`src/rtl/btn_cond_pkg.sv`:
```
// Shared constants and types for the push-button conditioner.
package btn_cond_pkg;
    localparam int DEF_DEBOUNCE_CYCLES = 16;
    localparam int DEF_REPEAT_DELAY    = 64;
    localparam int DEF_REPEAT_PERIOD   = 16;
    localparam int RST_STRETCH         = 2;
    localparam int DB_CNT_W            = 8;
    localparam int RPT_CNT_W           = 10;
    localparam int RST_CNT_W           = 2;

    typedef enum logic [1:0] {
        RPT_IDLE   = 2'd0,
        RPT_DELAY  = 2'd1,
        RPT_PERIOD = 2'd2
    } rpt_state_t;
endpackage

```
`src/rtl/btn_debounce.sv`:
```
// One raw input: 2-flop synchronizer followed by a consecutive-cycle debounce counter.
module btn_debounce
    import btn_cond_pkg::*;
#(
    parameter int DEBOUNCE_CYCLES = DEF_DEBOUNCE_CYCLES
) (
    input  logic clk,
    input  logic rst_n,
    input  logic raw,
    output logic level
);
    logic                sync1_q, sync2_q;
    logic                db_q, db_d;
    logic [DB_CNT_W-1:0] cnt_q, cnt_d;

    // Count consecutive disagreeing cycles; the last one flips the state
    always_comb begin
        db_d  = db_q;
        cnt_d = '0;
        if (sync2_q != db_q) begin
            if (cnt_q == DB_CNT_W'(DEBOUNCE_CYCLES - 1)) begin
                db_d = sync2_q;
            end else begin
                cnt_d = cnt_q + DB_CNT_W'(1);
            end
        end else begin
            cnt_d = '0;
        end
    end

    // Synchronizer and debounce state registers
    always_ff @(posedge clk or negedge rst_n) begin
        if (!rst_n) begin
            sync1_q <= 1'b0;
            sync2_q <= 1'b0;
            db_q    <= 1'b0;
            cnt_q   <= '0;
        end else begin
            sync1_q <= raw;
            sync2_q <= sync1_q;
            db_q    <= db_d;
            cnt_q   <= cnt_d;
        end
    end

    assign level = db_q;
endmodule

```
`src/rtl/btn_conditioner.sv`:
```
// Turns four bouncing buttons into En/Mode/Step/Rst for a counter stage.
// Auto-repeat of held Up/Down is compiled in with BTN_COND_AUTO_REPEAT_EN.
module btn_conditioner
    import btn_cond_pkg::*;
#(
    parameter int DEBOUNCE_CYCLES = DEF_DEBOUNCE_CYCLES
`ifdef BTN_COND_AUTO_REPEAT_EN
    ,
    parameter int REPEAT_DELAY    = DEF_REPEAT_DELAY,
    parameter int REPEAT_PERIOD   = DEF_REPEAT_PERIOD
`endif
) (
    input  logic clk,
    input  logic rst_n,
    input  logic btn_up,
    input  logic btn_down,
    input  logic btn_step,
    input  logic btn_clr,
    output logic en,
    output logic mode,
    output logic step,
    output logic rst
);
    logic up_lvl_s, dn_lvl_s, step_lvl_s, clr_lvl_s;
    logic up_p_s, dn_p_s, clr_p_s, acc_up_s, acc_dn_s, rpt_fire_s;
    logic up_prev_q, dn_prev_q, clr_prev_q;
    logic en_q, en_d, mode_q, mode_d, step_q, step_d, rst_q, rst_d;
    logic [RST_CNT_W-1:0] rst_cnt_q, rst_cnt_d;

    btn_debounce #(.DEBOUNCE_CYCLES(DEBOUNCE_CYCLES)) u_db_up   (.clk(clk), .rst_n(rst_n), .raw(btn_up),   .level(up_lvl_s));
    btn_debounce #(.DEBOUNCE_CYCLES(DEBOUNCE_CYCLES)) u_db_down (.clk(clk), .rst_n(rst_n), .raw(btn_down), .level(dn_lvl_s));
    btn_debounce #(.DEBOUNCE_CYCLES(DEBOUNCE_CYCLES)) u_db_step (.clk(clk), .rst_n(rst_n), .raw(btn_step), .level(step_lvl_s));
    btn_debounce #(.DEBOUNCE_CYCLES(DEBOUNCE_CYCLES)) u_db_clr  (.clk(clk), .rst_n(rst_n), .raw(btn_clr),  .level(clr_lvl_s));

    // Press detection, press acceptance, clear stretching and output next-state
    always_comb begin
        up_p_s    = up_lvl_s & ~up_prev_q;
        dn_p_s    = dn_lvl_s & ~dn_prev_q;
        clr_p_s   = clr_lvl_s & ~clr_prev_q;
        // A press is lost if the other direction, a clear, or an active Rst coincides
        acc_up_s  = up_p_s & ~dn_p_s & ~clr_p_s & ~rst_q;
        acc_dn_s  = dn_p_s & ~up_p_s & ~clr_p_s & ~rst_q;
        rst_d     = rst_q;
        rst_cnt_d = rst_cnt_q;
        if (clr_p_s) begin
            rst_d     = 1'b1;
            rst_cnt_d = '0;
        end else if (rst_q) begin
            if (rst_cnt_q == RST_CNT_W'(RST_STRETCH - 1)) begin
                rst_d     = 1'b0;
                rst_cnt_d = '0;
            end else begin
                rst_cnt_d = rst_cnt_q + RST_CNT_W'(1);
            end
        end else begin
            rst_cnt_d = '0;
        end
        if (acc_up_s) begin
            mode_d = 1'b1;
        end else if (acc_dn_s) begin
            mode_d = 1'b0;
        end else begin
            mode_d = mode_q;
        end
        en_d   = acc_up_s | acc_dn_s | rpt_fire_s;
        step_d = step_lvl_s;
    end

`ifdef BTN_COND_AUTO_REPEAT_EN
    rpt_state_t           rpt_state_q, rpt_state_d;
    logic [RPT_CNT_W-1:0] rpt_cnt_q, rpt_cnt_d, rpt_last_s;
    logic                 rpt_hold_s;

    // Repeat runs only while the accepted button alone stays held and no clear is active
    always_comb begin
        rpt_hold_s  = (mode_q ? (up_lvl_s & ~dn_lvl_s) : (dn_lvl_s & ~up_lvl_s)) & ~rst_q & ~clr_p_s;
        rpt_last_s  = (rpt_state_q == RPT_DELAY) ? RPT_CNT_W'(REPEAT_DELAY - 1)
                                                 : RPT_CNT_W'(REPEAT_PERIOD - 1);
        rpt_fire_s  = 1'b0;
        rpt_state_d = rpt_state_q;
        rpt_cnt_d   = rpt_cnt_q;
        if (acc_up_s | acc_dn_s) begin
            rpt_state_d = RPT_DELAY;
            rpt_cnt_d   = '0;
        end else if ((rpt_state_q == RPT_IDLE) || !rpt_hold_s) begin
            rpt_state_d = RPT_IDLE;
            rpt_cnt_d   = '0;
        end else if (rpt_cnt_q == rpt_last_s) begin
            rpt_fire_s  = 1'b1;
            rpt_state_d = RPT_PERIOD;
            rpt_cnt_d   = '0;
        end else begin
            rpt_cnt_d   = rpt_cnt_q + RPT_CNT_W'(1);
        end
    end

    // Repeat state registers
    always_ff @(posedge clk or negedge rst_n) begin
        if (!rst_n) begin
            rpt_state_q <= RPT_IDLE;
            rpt_cnt_q   <= '0;
        end else begin
            rpt_state_q <= rpt_state_d;
            rpt_cnt_q   <= rpt_cnt_d;
        end
    end
`else
    assign rpt_fire_s = 1'b0;
`endif

    // Edge-detect history and registered outputs
    always_ff @(posedge clk or negedge rst_n) begin
        if (!rst_n) begin
            up_prev_q  <= 1'b0;
            dn_prev_q  <= 1'b0;
            clr_prev_q <= 1'b0;
            en_q       <= 1'b0;
            mode_q     <= 1'b1;
            step_q     <= 1'b0;
            rst_q      <= 1'b1;
            rst_cnt_q  <= '0;
        end else begin
            up_prev_q  <= up_lvl_s;
            dn_prev_q  <= dn_lvl_s;
            clr_prev_q <= clr_lvl_s;
            en_q       <= en_d;
            mode_q     <= mode_d;
            step_q     <= step_d;
            rst_q      <= rst_d;
            rst_cnt_q  <= rst_cnt_d;
        end
    end

    assign en   = en_q;
    assign mode = mode_q;
    assign step = step_q;
    assign rst  = rst_q;
endmodule
```
`config.mk`:
```
export PLATFORM = ihp-sg13g2
export DESIGN_NAME = btn_conditioner
export DESIGN_NICKNAME = d
export VERILOG_FILES = /design/src/rtl/btn_cond_pkg.sv /design/src/rtl/btn_debounce.sv /design/src/rtl/btn_conditioner.sv
export SDC_FILE = /design/constraint.sdc
export NUM_CORES = 1
export LEC_CHECK = 0
export BUFFER_PORTS_ARGS = -buffer_cell sg13g2_buf_2
export CAP_MARGIN = 10
export CORE_MARGIN = 17
export CORE_UTILIZATION = 25
export CTS_BUF_LIST = sg13g2_buf_8
export DETAILED_ROUTE_END_ITERATION = 7
export GPL_TIMING_DRIVEN = 0
export MAX_ROUTING_LAYER = Metal4
export PLACE_DENSITY_LB_ADDON = 0.2
export SLEW_MARGIN = 25
export SYNTH_ARGS = -nofsm -noshare
export SYNTH_HDL_FRONTEND = slang
export SYNTH_HIERARCHICAL = 1
export SYNTH_SLANG_ARGS = --single-unit
export TNS_END_PERCENT = 20
```
`constraint.sdc`:
```
create_clock -name clk -period 1.2 [get_ports clk]
set_input_delay 0.18 -clock clk [delete_from_list [all_inputs] [get_ports clk]]
set_output_delay 0.18 -clock clk [all_outputs]
set_load 0.01 [all_outputs]
```
==> impl_metrics.xml, run 1 <==
<?xml version="1.0" encoding="UTF-8"?>
<metrics>
  <group name="outcome">
    <metric name="outcome" unit="">completed</metric>
  </group>
  <group name="timing">
    <metric name="max_freq" unit="MHz">1020</metric>
    <metric name="max_slew_margin" unit="%">87.2</metric>
    <metric name="finalHoldViolCount" unit="">0</metric>
    <metric name="fanout_violations" unit="">0</metric>
    <metric name="finClkSkew" unit="ps">2.28</metric>
    <metric name="setup_viol_count_final" unit="">0</metric>
    <metric name="rsz0062_at_grt" unit="">no</metric>
    <metric name="timing_max_transition_violations_final" unit="">0</metric>
    <metric name="final.period_utilization" unit="%">81.6</metric>
    <metric name="worstMarginPinSlew" unit="ps">321</metric>
    <metric name="fin_worst_hold_slack" unit="ps">91.3</metric>
    <metric name="fin_crit" unit="ps">980</metric>
    <metric name="setup_total_negative_slack" unit="ps">0</metric>
  </group>
  <group name="synth">
    <metric name="seq_area_frac_synth" unit="%">64.9</metric>
    <metric name="netlist-cell-type-count" unit="">22</metric>
    <metric name="netlist_instances" unit="">189</metric>
    <metric name="synth_top_cell_area_share" unit="%">64.9</metric>
    <metric name="post_synth_net_total" unit="">195</metric>
    <metric name="postSynthAreaPerCell" unit="µm²">21.2</metric>
    <metric name="synthTopCellsByCount" unit="">dfrbpq_1, nor2_1, o21ai_1</metric>
    <metric name="post_syn_area" unit="µm²">4000</metric>
    <metric name="synth_warnings" unit="">7</metric>
    <metric name="synth-seq-cells" unit="">53</metric>
    <metric name="yosys.area.top_type" unit="">dfrbpq_1</metric>
    <metric name="post-synth-top-count-cell" unit="">dfrbpq_1</metric>
    <metric name="post_synth_main_area_contributors" unit="">dfrbpq_1, xor2_1, o21ai_1</metric>
    <metric name="dominantRegCellSynth" unit="">dfrbpq_1</metric>
  </group>
  <group name="clocking">
    <metric name="cts_root_buffer" unit="">buf_8</metric>
    <metric name="path_clk_slew" unit="ps">30</metric>
    <metric name="clock_path_buffers" unit="">2</metric>
    <metric name="clock-sinks" unit="">53</metric>
    <metric name="cts_hold_repair.buffers" unit="">0</metric>
    <metric name="clock_latency" unit="ps">170</metric>
    <metric name="ctsResizeCount" unit="">0</metric>
    <metric name="cts_buffers" unit="">9</metric>
    <metric name="cts_max_level" unit="">3</metric>
    <metric name="postCtsSetupBuffers" unit="">0</metric>
    <metric name="tritoncts" unit="">done</metric>
  </group>
  <group name="drt">
    <metric name="route.detailed.vias_per_inst" unit="">6.64</metric>
    <metric name="vias" unit="">1488</metric>
    <metric name="detailedRoute.firstPassIterationCount" unit="">4</metric>
    <metric name="wl" unit="mm">5.13</metric>
    <metric name="detail_route.iter0.violations" unit="">55</metric>
    <metric name="detail_route.drc_violations" unit="">0</metric>
    <metric name="detailroute.wirelength.metal4" unit="µm">51</metric>
    <metric name="routedLengthmetal2" unit="mm">2.61</metric>
    <metric name="avgRoutedWirePerCell" unit="µm">22.9</metric>
    <metric name="wl_metal3" unit="mm">2.46</metric>
    <metric name="drt.antenna.violating_nets" unit="">0</metric>
    <metric name="highest_layer" unit="">Metal4</metric>
  </group>
  <group name="critical_path">
    <metric name="required_worst_endpoint" unit="ps">1260</metric>
    <metric name="timing.critical_path.arrival" unit="ps">1040</metric>
    <metric name="crit_path_max_fanout" unit="">6</metric>
    <metric name="timing.reg2reg.setup_slack" unit="ps">220</metric>
    <metric name="end_kind" unit="">flip-flop</metric>
    <metric name="critPathKind" unit="">reg2reg</metric>
    <metric name="start_kind" unit="">flip-flop</metric>
  </group>
  <group name="floorplanning">
    <metric name="pin_count" unit="">10</metric>
    <metric name="design.die.area" unit="µm²">25800</metric>
    <metric name="fp.coreArea" unit="µm²">15300</metric>
    <metric name="start_util" unit="%">26.2</metric>
    <metric name="rows" unit="">32</metric>
    <metric name="floorplan.die.width" unit="µm">161</metric>
    <metric name="fp.dieH" unit="µm">161</metric>
    <metric name="floorplan.tapcells" unit="">0</metric>
  </group>
  <group name="finish">
    <metric name="antenna-diode-count" unit="">0</metric>
    <metric name="drive_gt1_share" unit="%">10.3</metric>
    <metric name="layout.filler_cells" unit="">1019</metric>
    <metric name="finish.net_count" unit="">229</metric>
    <metric name="synthToLayoutAreaGrowth" unit="%">10.3</metric>
    <metric name="multi_input_logic_area" unit="µm²">1370</metric>
    <metric name="seq_area" unit="µm²">2600</metric>
  </group>
  <group name="job">
    <metric name="max_cap_violations" unit="">0</metric>
  </group>
  <group name="hold_path">
    <metric name="worst_hold_path_type" unit="">in2reg</metric>
  </group>
  <group name="placement">
    <metric name="gp_congestion" unit="">0.550</metric>
    <metric name="place_hpwl" unit="mm">3.56</metric>
    <metric name="port_buffers" unit="">9</metric>
  </group>
  <group name="power">
    <metric name="vdd_ir_drop_max" unit="V">0.00617</metric>
    <metric name="power.static_leakage" unit="nW">695</metric>
    <metric name="power_per_cell_area" unit="nW/µm²">797</metric>
  </group>
  <group name="grt">
    <metric name="grt.total_usage" unit="%">4.24</metric>
    <metric name="grt_first_pass_wirelength" unit="mm">9.01</metric>
    <metric name="first_global_vias" unit="">1584</metric>
    <metric name="antenna_found_initial" unit="">0</metric>
    <metric name="grt_start_max_net_pins" unit="">9</metric>
    <metric name="grt_ovf" unit="">0</metric>
  </group>
</metrics>
## metal layers
| layer | GRT usage (%) | vias to the layer above |
|---|---|---|
| Metal5 | - | - |
| Metal4 | 0 | 0 |
| Metal3 | 5.01 | 16 |
| Metal2 | 7.46 | 693 |
| Metal1 | - | 779 |
## registers in the layout (all words and copies together), names as in the netlist, 2 cells and up
signal	cells
u_db_step/cnt_q	8
u_db_clr/cnt_q	8
u_db_up/cnt_q	8
u_db_down/cnt_q	8
rst_cnt_q	2
## critical path, cell delays in order, from the launching register on
cell and delay, ps:
dfrbpq_1 240, nand4_1 320, nor4_1 190, or2_1 120
## area by class of cell
class,instances,share of cell area (%)
multi-input combinational,130,31.1
clock inverter,3,0.370
inverter,6,0.740
sequential,53,58.8
clock buffer,9,4.81
timing repair buffer,23,4.15
## power breakdown
| group | internal [mW] | switching (mW) | total [mW] |
|---|---|---|---|
| clock | 0.559 | 0.417 | 0.977 |
| combinational | 0.0319 | 0.0485 | 0.0804 |
| sequential | 2.43 | 0.0299 | 2.46 |
## kinds of logic (layout without fill, tap and decap cells)
logic type / count (synthesis) / in the layout / synth area share [%]
and+or+nand+nor: 82 / 82 / 20.2
DFF: 53 / 53 / 64.9
AOI/OAI and AO/OA: 27 / 27 / 6.12
xor gates and xnor gates: 17 / 17 / 6.17
buffers and inverters: 6 / 41 / 0.816
muxes: 4 / 4 / 1.81
## path summary, 6_finish.rpt
check	start	to	cells after the start
worst min register to register	u_db_down/sync1_q$_DFF_PN0_	u_db_down/sync2_q$_DFF_PN0_	0
worst min-delay path	btn_step	u_db_step/sync1_q$_DFF_PN0_	1
max in group asynchronous	rst_n	u_db_up/cnt_q[4]$_DFF_PN0_	3
worst max-delay path	u_db_up/cnt_q[0]$_DFF_PN0_	u_db_up/cnt_q[4]$_DFF_PN0_	3
worst max register to register	u_db_up/cnt_q[0]$_DFF_PN0_	u_db_up/cnt_q[4]$_DFF_PN0_	3
min in group asynchronous	rst_n	u_db_up/cnt_q[5]$_DFF_PN0_	3
## placed cells by master (no fill, tap or decap)
cell,count
mux2_1,4
nor4_1,8
nand2b_1,2
nand2_1,12
xnor2_1,8
or3_1,8
nor3_1,4
buf_2,9
nor2_1,16
and2_1,1
buf_1,14
nor3_2,2
or2_1,4
a21oi_1,13
nand4_1,5
o21ai_1,14
nand3_1,9
inv_1,9
nand2b_2,1
nor2b_2,2
nand3b_1,4
buf_8,9
and4_1,4
xor2_1,9
dfrbpq_1,53
## stage by stage
| stage | instances | cell area [µm²] | util [%] | total power, mW | worst slack, ps |
|---|---|---|---|---|---|
| floorplan | 189 | 4000 | - | 2.51 | 367 |
| global placement | 198 | 4080 | 26.7 | 2.55 | 71.4 |
| detailed placement | 212 | 4190 | 27.4 | 2.56 | 244 |
| CTS | 224 | 4410 | 28.9 | 3.56 | 229 |
| global route | 224 | 4410 | 28.9 | 3.65 | 108 |
| finish | 224 | 4410 | 28.9 | 3.52 | 220 |
No activity file was read; power rests on OpenSTA's default activity.
==> run 2, diff against run 1 <==
clock period = 1 ns   (was 1.2 ns; I/O delays follow)
==> run 2 against run 1 <==
Non-clock buffer count grew 4. Maximum frequency up 11%. Sequential power increased by 20%. Wire length shrank 0.16%. Worst hold slack worse by 29 ps. Clock-buffer cell count unchanged.
==> impl_metrics.xml, run 2 (synthesis results as in run 1) <==
<?xml version="1.0" encoding="UTF-8"?>
<metrics>
  <group name="drt">
    <metric name="route.detailed.vias_per_inst" unit="">6.60</metric>
    <metric name="avgRoutedWirePerCell" unit="µm">22.4</metric>
    <metric name="drt.antenna.violating_nets" unit="">0</metric>
    <metric name="routedLengthmetal2" unit="mm">2.50</metric>
    <metric name="highest_layer" unit="">Metal4</metric>
    <metric name="detail_route.drc_violations" unit="">0</metric>
    <metric name="detailedRoute.firstPassIterationCount" unit="">7</metric>
    <metric name="wl_metal3" unit="mm">2.49</metric>
    <metric name="wl" unit="mm">5.12</metric>
    <metric name="vias" unit="">1504</metric>
    <metric name="detailroute.wirelength.metal4" unit="µm">120</metric>
    <metric name="detail_route.iter0.violations" unit="">52</metric>
  </group>
  <group name="placement">
    <metric name="place_area" unit="µm²">4190</metric>
    <metric name="placed_cell_count" unit="">212</metric>
    <metric name="port_buffers" unit="">9</metric>
    <metric name="place_hpwl" unit="mm">3.56</metric>
    <metric name="gp_congestion" unit="">0.550</metric>
  </group>
  <group name="finish">
    <metric name="finish.net_count" unit="">233</metric>
    <metric name="layout.cells.non_filler" unit="">228</metric>
    <metric name="layout.cells.most_common_list" unit="">dfrbpq_1, nor2_1, buf_1</metric>
    <metric name="synthToLayoutAreaGrowth" unit="%">11.6</metric>
    <metric name="seq_area" unit="µm²">2600</metric>
    <metric name="antenna-diode-count" unit="">0</metric>
    <metric name="layout.filler_cells" unit="">1016</metric>
    <metric name="multi_input_logic_area" unit="µm²">1370</metric>
    <metric name="drive_gt1_share" unit="%">12.7</metric>
    <metric name="finish.instance_area" unit="µm²">4470</metric>
    <metric name="final_core_util" unit="%">29.2</metric>
    <metric name="final_common_cell" unit="">dfrbpq_1</metric>
  </group>
  <group name="clocking">
    <metric name="cts_buffers" unit="">9</metric>
    <metric name="clock-sinks" unit="">53</metric>
    <metric name="cts_root_buffer" unit="">buf_8</metric>
    <metric name="clock_latency" unit="ps">170</metric>
    <metric name="cts_max_level" unit="">3</metric>
    <metric name="tritoncts" unit="">done</metric>
    <metric name="path_clk_slew" unit="ps">30</metric>
    <metric name="clock_path_buffers" unit="">2</metric>
    <metric name="cts_hold_repair.buffers" unit="">0</metric>
  </group>
  <group name="critical_path">
    <metric name="end_kind" unit="">flip-flop</metric>
    <metric name="cp_slowest_cell" unit="">nand4_1</metric>
    <metric name="cp_num_cells" unit="">3</metric>
    <metric name="crit_path_max_fanout" unit="">6</metric>
    <metric name="r2r.worst_path.cells" unit="">3</metric>
    <metric name="start_kind" unit="">flip-flop</metric>
    <metric name="worstPathCellList" unit="">nand4_1, nor4_1, or2_1</metric>
    <metric name="slowest_delay" unit="ps">270</metric>
    <metric name="crit_buf_inv" unit="">0</metric>
    <metric name="timing.critical_path.arrival" unit="ps">940</metric>
    <metric name="critPathKind" unit="">reg2reg</metric>
    <metric name="worst_path_dominant_cell_family" unit="">simple AND/OR/NAND/NOR gates</metric>
    <metric name="required_worst_endpoint" unit="ps">1060</metric>
  </group>
  <group name="timing">
    <metric name="finClkSkew" unit="ps">2.02</metric>
    <metric name="setup_total_negative_slack" unit="ps">0</metric>
    <metric name="finalHoldViolCount" unit="">0</metric>
    <metric name="rsz0062_at_grt" unit="">no</metric>
    <metric name="final.period_utilization" unit="%">88.7</metric>
    <metric name="fanout_violations" unit="">0</metric>
    <metric name="setup_viol_count_final" unit="">0</metric>
    <metric name="max_slew_margin" unit="%">88.8</metric>
    <metric name="fin_crit" unit="ps">887</metric>
    <metric name="worstMarginPinSlew" unit="ps">281</metric>
    <metric name="max_freq" unit="MHz">1130</metric>
    <metric name="timing_max_transition_violations_final" unit="">0</metric>
  </group>
  <group name="power">
    <metric name="power_per_cell_area" unit="nW/µm²">946</metric>
    <metric name="report.power.total" unit="mW">4.22</metric>
    <metric name="vdd_ir_drop_max" unit="V">0.00740</metric>
    <metric name="comb_power_share" unit="%">2.3</metric>
    <metric name="pwr-share-seq" unit="%">70.0</metric>
    <metric name="power.share.switching" unit="%">14.1</metric>
    <metric name="cell_internal_pwr" unit="mW">3.63</metric>
    <metric name="clkPwrFrac" unit="%">27.8</metric>
    <metric name="power.static_leakage" unit="nW">692</metric>
    <metric name="p_switching" unit="mW">0.594</metric>
  </group>
  <group name="grt">
    <metric name="first_global_vias" unit="">1584</metric>
    <metric name="grt.total_usage" unit="%">4.24</metric>
    <metric name="grt_start_max_net_pins" unit="">9</metric>
    <metric name="antenna_found_initial" unit="">0</metric>
    <metric name="grt_first_pass_wirelength" unit="mm">9.01</metric>
    <metric name="grt_ovf" unit="">0</metric>
  </group>
  <group name="floorplanning">
    <metric name="design.die.area" unit="µm²">25800</metric>
    <metric name="floorplan.tapcells" unit="">0</metric>
    <metric name="rows" unit="">32</metric>
    <metric name="floorplan.die.width" unit="µm">161</metric>
    <metric name="fp.coreArea" unit="µm²">15300</metric>
    <metric name="start_util" unit="%">26.2</metric>
    <metric name="pin_count" unit="">10</metric>
    <metric name="fp.dieH" unit="µm">161</metric>
  </group>
  <group name="hold_path">
    <metric name="hold_path_depth" unit="">1</metric>
    <metric name="worst_hold_path_type" unit="">in2reg</metric>
  </group>
  <group name="job">
    <metric name="max_cap_violations" unit="">0</metric>
  </group>
  <group name="outcome">
    <metric name="outcome" unit="">completed</metric>
  </group>
</metrics>
[run 2: cell count changes in the layout (fill, tap and decap cells not counted), sizes merged]
cell	change
buf	+4
[run 2: worst paths after layout]
kind / start / to / slack, ps
worst max register to register: u_db_clr/cnt_q[1]$_DFF_PN0_ / u_db_clr/cnt_q[4]$_DFF_PN0_ / 110
worst min register to register: u_db_down/sync1_q$_DFF_PN0_ / u_db_down/sync2_q$_DFF_PN0_ / 190
worst min-delay path: btn_step / u_db_step/sync1_q$_DFF_PN0_ / 60
max in group asynchronous: rst_n / u_db_up/cnt_q[4]$_DFF_PN0_ / 410
worst max-delay path: u_db_clr/cnt_q[1]$_DFF_PN0_ / u_db_clr/cnt_q[4]$_DFF_PN0_ / 110
min in group asynchronous: rst_n / u_db_up/cnt_q[5]$_DFF_PN0_ / 430
[run 2: cell type report]
| class | count | area share [%] |
|---|---|---|
| Clock buffer | 9 | 4.75 |
| Timing Repair Buffer | 27 | 5.12 |
| Sequential cell | 53 | 58.3 |
| Inverter | 6 | 0.731 |
| Clock inverter | 3 | 0.366 |
| Multi-Input combinational cell | 130 | 30.8 |
[run 2: per-stage QoR]
stage | setup slack (ps) | hold WS [ps]
after global routing | 3.66 | 40.6
after global placement | -98.6 | 184
final | 113 | 61.8
after detailed placement | 43.9 | 184
after CTS | 28.8 | 51.5
after floorplan | 167 | 182
[run 2: power by group through the flow]
stage / logic (mW) / registers [mW] / clock network (mW)
after detailed placement: 0.0993 / 2.98 / 0
after floorplan: 0.0427 / 2.97 / 0
final: 0.0963 / 2.95 / 1.17
after CTS: 0.100 / 2.95 / 1.22
after global placement: 0.0863 / 2.98 / 0
after global routing: 0.113 / 2.96 / 1.31
[run 2: routing by layer]
| layer | global-route usage (%) | up-vias |
|---|---|---|
| Metal5 | - | - |
| Metal1 | - | 790 |
| Metal2 | 7.46 | 695 |
| Metal3 | 5.01 | 19 |
| Metal4 | 0 | 0 |
[run 2: repair_timing]
item | in CTS | in global routing
gates resized for setup | 0 | 3
setup buffers | 0 | 4
setup endpoints to repair | 0 | 15
==> run 3, diff against run 2 <==
clock period = 0.8 ns   (was 1 ns; I/O delays follow)
==> run 3 against run 2 <==
First-iteration DRC count up 25%. Core utilization up 2.4 points. Largest cell class unchanged. Sequential power up 25%. Worst hold slack worse by 31 ps. Die area unchanged. Clock skew about the same. Clock-buffer cell count unchanged.
==> impl_metrics.xml, run 3 (synthesis results as in run 1) <==
<?xml version="1.0" encoding="UTF-8"?>
<metrics>
  <group name="timing">
    <metric name="worstMarginPinSlew" unit="ps">232</metric>
    <metric name="fanout_violations" unit="">0</metric>
    <metric name="max_slew_margin" unit="%">90.7</metric>
    <metric name="final.period_utilization" unit="%">98.8</metric>
    <metric name="finClkSkew" unit="ps">1.59</metric>
    <metric name="timing_max_transition_violations_final" unit="">0</metric>
    <metric name="setup_total_negative_slack" unit="ps">0</metric>
    <metric name="fin_crit" unit="ps">790</metric>
    <metric name="finalHoldViolCount" unit="">0</metric>
    <metric name="fin_worst_hold_slack" unit="ps">30.8</metric>
    <metric name="rsz0062_at_grt" unit="">yes</metric>
    <metric name="max_freq" unit="MHz">1270</metric>
    <metric name="setup_viol_count_final" unit="">0</metric>
  </group>
  <group name="critical_path">
    <metric name="timing.reg2reg.setup_slack" unit="ps">10</metric>
    <metric name="timing.critical_path.arrival" unit="ps">850</metric>
    <metric name="cp_slowest_cell" unit="">dfrbpq_1</metric>
    <metric name="crit_path_max_fanout" unit="">6</metric>
    <metric name="start_kind" unit="">flip-flop</metric>
    <metric name="end_kind" unit="">flip-flop</metric>
    <metric name="worst_path_dominant_cell_family" unit="">simple AND/OR/NAND/NOR gates</metric>
    <metric name="crit_buf_inv" unit="">0</metric>
    <metric name="r2r.worst_path.cells" unit="">3</metric>
    <metric name="worstPathCellList" unit="">nor4_2, nand2_1, mux2_1</metric>
    <metric name="r2r-start" unit="">u_db_down/cnt_q[4]$_DFF_PN0_</metric>
    <metric name="slowest_delay" unit="ps">230</metric>
    <metric name="reg2reg_to" unit="">u_db_down/level$_DFFE_PN0P_</metric>
    <metric name="timing.critical_path.from" unit="">u_db_down/cnt_q[4]$_DFF_PN0_</metric>
    <metric name="critPathKind" unit="">reg2reg</metric>
    <metric name="required_worst_endpoint" unit="ps">860</metric>
  </group>
  <group name="drt">
    <metric name="detailedRoute.firstPassIterationCount" unit="">4</metric>
    <metric name="wl" unit="mm">5.53</metric>
    <metric name="avgRoutedWirePerCell" unit="µm">21.5</metric>
    <metric name="route.detailed.vias_per_inst" unit="">6.14</metric>
    <metric name="drt.antenna.violating_nets" unit="">0</metric>
    <metric name="detail_route.iter0.violations" unit="">65</metric>
    <metric name="detail_route.drc_violations" unit="">0</metric>
    <metric name="vias" unit="">1579</metric>
  </group>
  <group name="clocking">
    <metric name="clock-sinks" unit="">53</metric>
    <metric name="tritoncts" unit="">done</metric>
    <metric name="path_clk_slew" unit="ps">30</metric>
    <metric name="cts_root_buffer" unit="">buf_8</metric>
    <metric name="cts_max_level" unit="">3</metric>
    <metric name="cts_buffers" unit="">9</metric>
    <metric name="clock_path_buffers" unit="">2</metric>
    <metric name="clock_latency" unit="ps">170</metric>
  </group>
  <group name="placement">
    <metric name="place_area" unit="µm²">4190</metric>
    <metric name="gp_congestion" unit="">0.549</metric>
    <metric name="port_buffers" unit="">9</metric>
    <metric name="place_hpwl" unit="mm">3.58</metric>
  </group>
  <group name="power">
    <metric name="power.static_leakage" unit="nW">675</metric>
    <metric name="power_per_cell_area" unit="nW/µm²">1110</metric>
    <metric name="vdd_ir_drop_max" unit="V">0.0184</metric>
  </group>
  <group name="floorplanning">
    <metric name="pin_count" unit="">10</metric>
    <metric name="fp.coreArea" unit="µm²">15300</metric>
    <metric name="design.die.area" unit="µm²">25800</metric>
    <metric name="floorplan.tapcells" unit="">0</metric>
    <metric name="floorplan.die.width" unit="µm">161</metric>
    <metric name="fp.dieH" unit="µm">161</metric>
    <metric name="rows" unit="">32</metric>
    <metric name="start_util" unit="%">26.2</metric>
  </group>
  <group name="grt">
    <metric name="grt_start_max_net_pins" unit="">9</metric>
    <metric name="grt_ovf" unit="">0</metric>
    <metric name="antenna_found_initial" unit="">0</metric>
    <metric name="grt_first_pass_wirelength" unit="mm">9.09</metric>
    <metric name="first_global_vias" unit="">1571</metric>
    <metric name="grt.total_usage" unit="%">4.28</metric>
  </group>
  <group name="finish">
    <metric name="layout.cells.most_common_list" unit="">buf_1, dfrbpq_1, dfrbpq_2</metric>
    <metric name="final_common_cell" unit="">buf_1</metric>
    <metric name="synthToLayoutAreaGrowth" unit="%">20.8</metric>
    <metric name="drive_gt1_share" unit="%">24.9</metric>
    <metric name="antenna-diode-count" unit="">0</metric>
    <metric name="finish.instance_area" unit="µm²">4830</metric>
    <metric name="layout.filler_cells" unit="">994</metric>
    <metric name="finish.net_count" unit="">258</metric>
  </group>
  <group name="hold_path">
    <metric name="holdCritStartpoint" unit="">btn_up</metric>
    <metric name="worst_hold_endpoint" unit="">u_db_up/sync1_q$_DFF_PN0_</metric>
    <metric name="worst_hold_path_type" unit="">in2reg</metric>
    <metric name="hold_path_depth" unit="">1</metric>
  </group>
  <group name="job">
    <metric name="max_cap_violations" unit="">0</metric>
  </group>
  <group name="outcome">
    <metric name="outcome" unit="">completed</metric>
  </group>
</metrics>
-- run 3: cell count changes in the layout (fill, tap and decap cells not counted) --
cell      delta
buf_2        +2
buf_4        +5
a21oi_2      +3
nor4_1       -7
nor4_2       +7
inv_1        +4
dfrbpq_2    +18
buf_1       +18
a21oi_1      -3
dfrbpq_1    -18
-- run 3: routing by layer --
layer | up-vias | wire length (µm) | track usage (%)
Metal5 | - | 0 | -
Metal4 | 0 | 78 | 0
Metal3 | 18 | 2450 | 4.99
Metal2 | 719 | 3000 | 7.64
Metal1 | 842 | - | -
-- run 3: worst register-to-register path, delay by kind of cell (launching register included) --
family           cells  stage delay, ps
AND/OR/NAND/NOR      2             310
flip-flops           1             230
multiplexers         1             140
-- run 3: where the power goes --
| group | internal [mW] | switching (mW) |
|---|---|---|
| Clock | 0.855 | 0.654 |
| Combinational | 0.0761 | 0.0971 |
| Sequential | 3.66 | 0.0311 |
-- run 3: worst max path at each step --
stage / cells after the start / slack, ps / to
6_report: 3 / 10 / u_db_down/level$_DFFE_PN0P_
5_1_grt: 4 / -40 / u_db_clr/cnt_q[7]$_DFF_PN0_
4_1_cts: 4 / -30 / u_db_clr/cnt_q[4]$_DFF_PN0_
3_5_place_dp: 4 / -250 / u_db_down/cnt_q[3]$_DFF_PN0_
3_3_place_gp: 1 / -260 / u_db_down/cnt_q[2]$_DFF_PN0_
2_1_floorplan: 3 / -6 / u_db_down/cnt_q[4]$_DFF_PN0_
-- run 3: stage by stage --
| stage | setup slack [ps] | util (%) | cells | total power [mW] |
|---|---|---|---|---|
| after detailed placement | -246 | 27.5 | 211 | 3.86 |
| after CTS | -29.4 | 30.1 | 238 | 5.39 |
| after floorplan | -5.87 | - | 189 | 3.78 |
| after global routing | -41.2 | 31.7 | 257 | 5.57 |
| final | 9.88 | 31.7 | 257 | 5.37 |
| after global placement | -262 | 26.9 | 198 | 3.84 |
-- run 3: area by class of cell --
cell class	instances	area, µm²	area share [%]
inverters	6	32.7	0.676
multi-input cells	130	1470	30.3
clock buffers	9	212	4.39
flip-flops and latches	53	2630	54.5
repair buffers	52	450	9.31
clock inverters	7	38.1	0.788
-- run 3: timing repair --
action	4_1_cts	5_1_grt
endpoints found under the hold margin	0	0
setup endpoints to repair	27	30
setup buffers	11	19
hold buffers	0	0
pin swaps	4	17
resized for setup	8	23
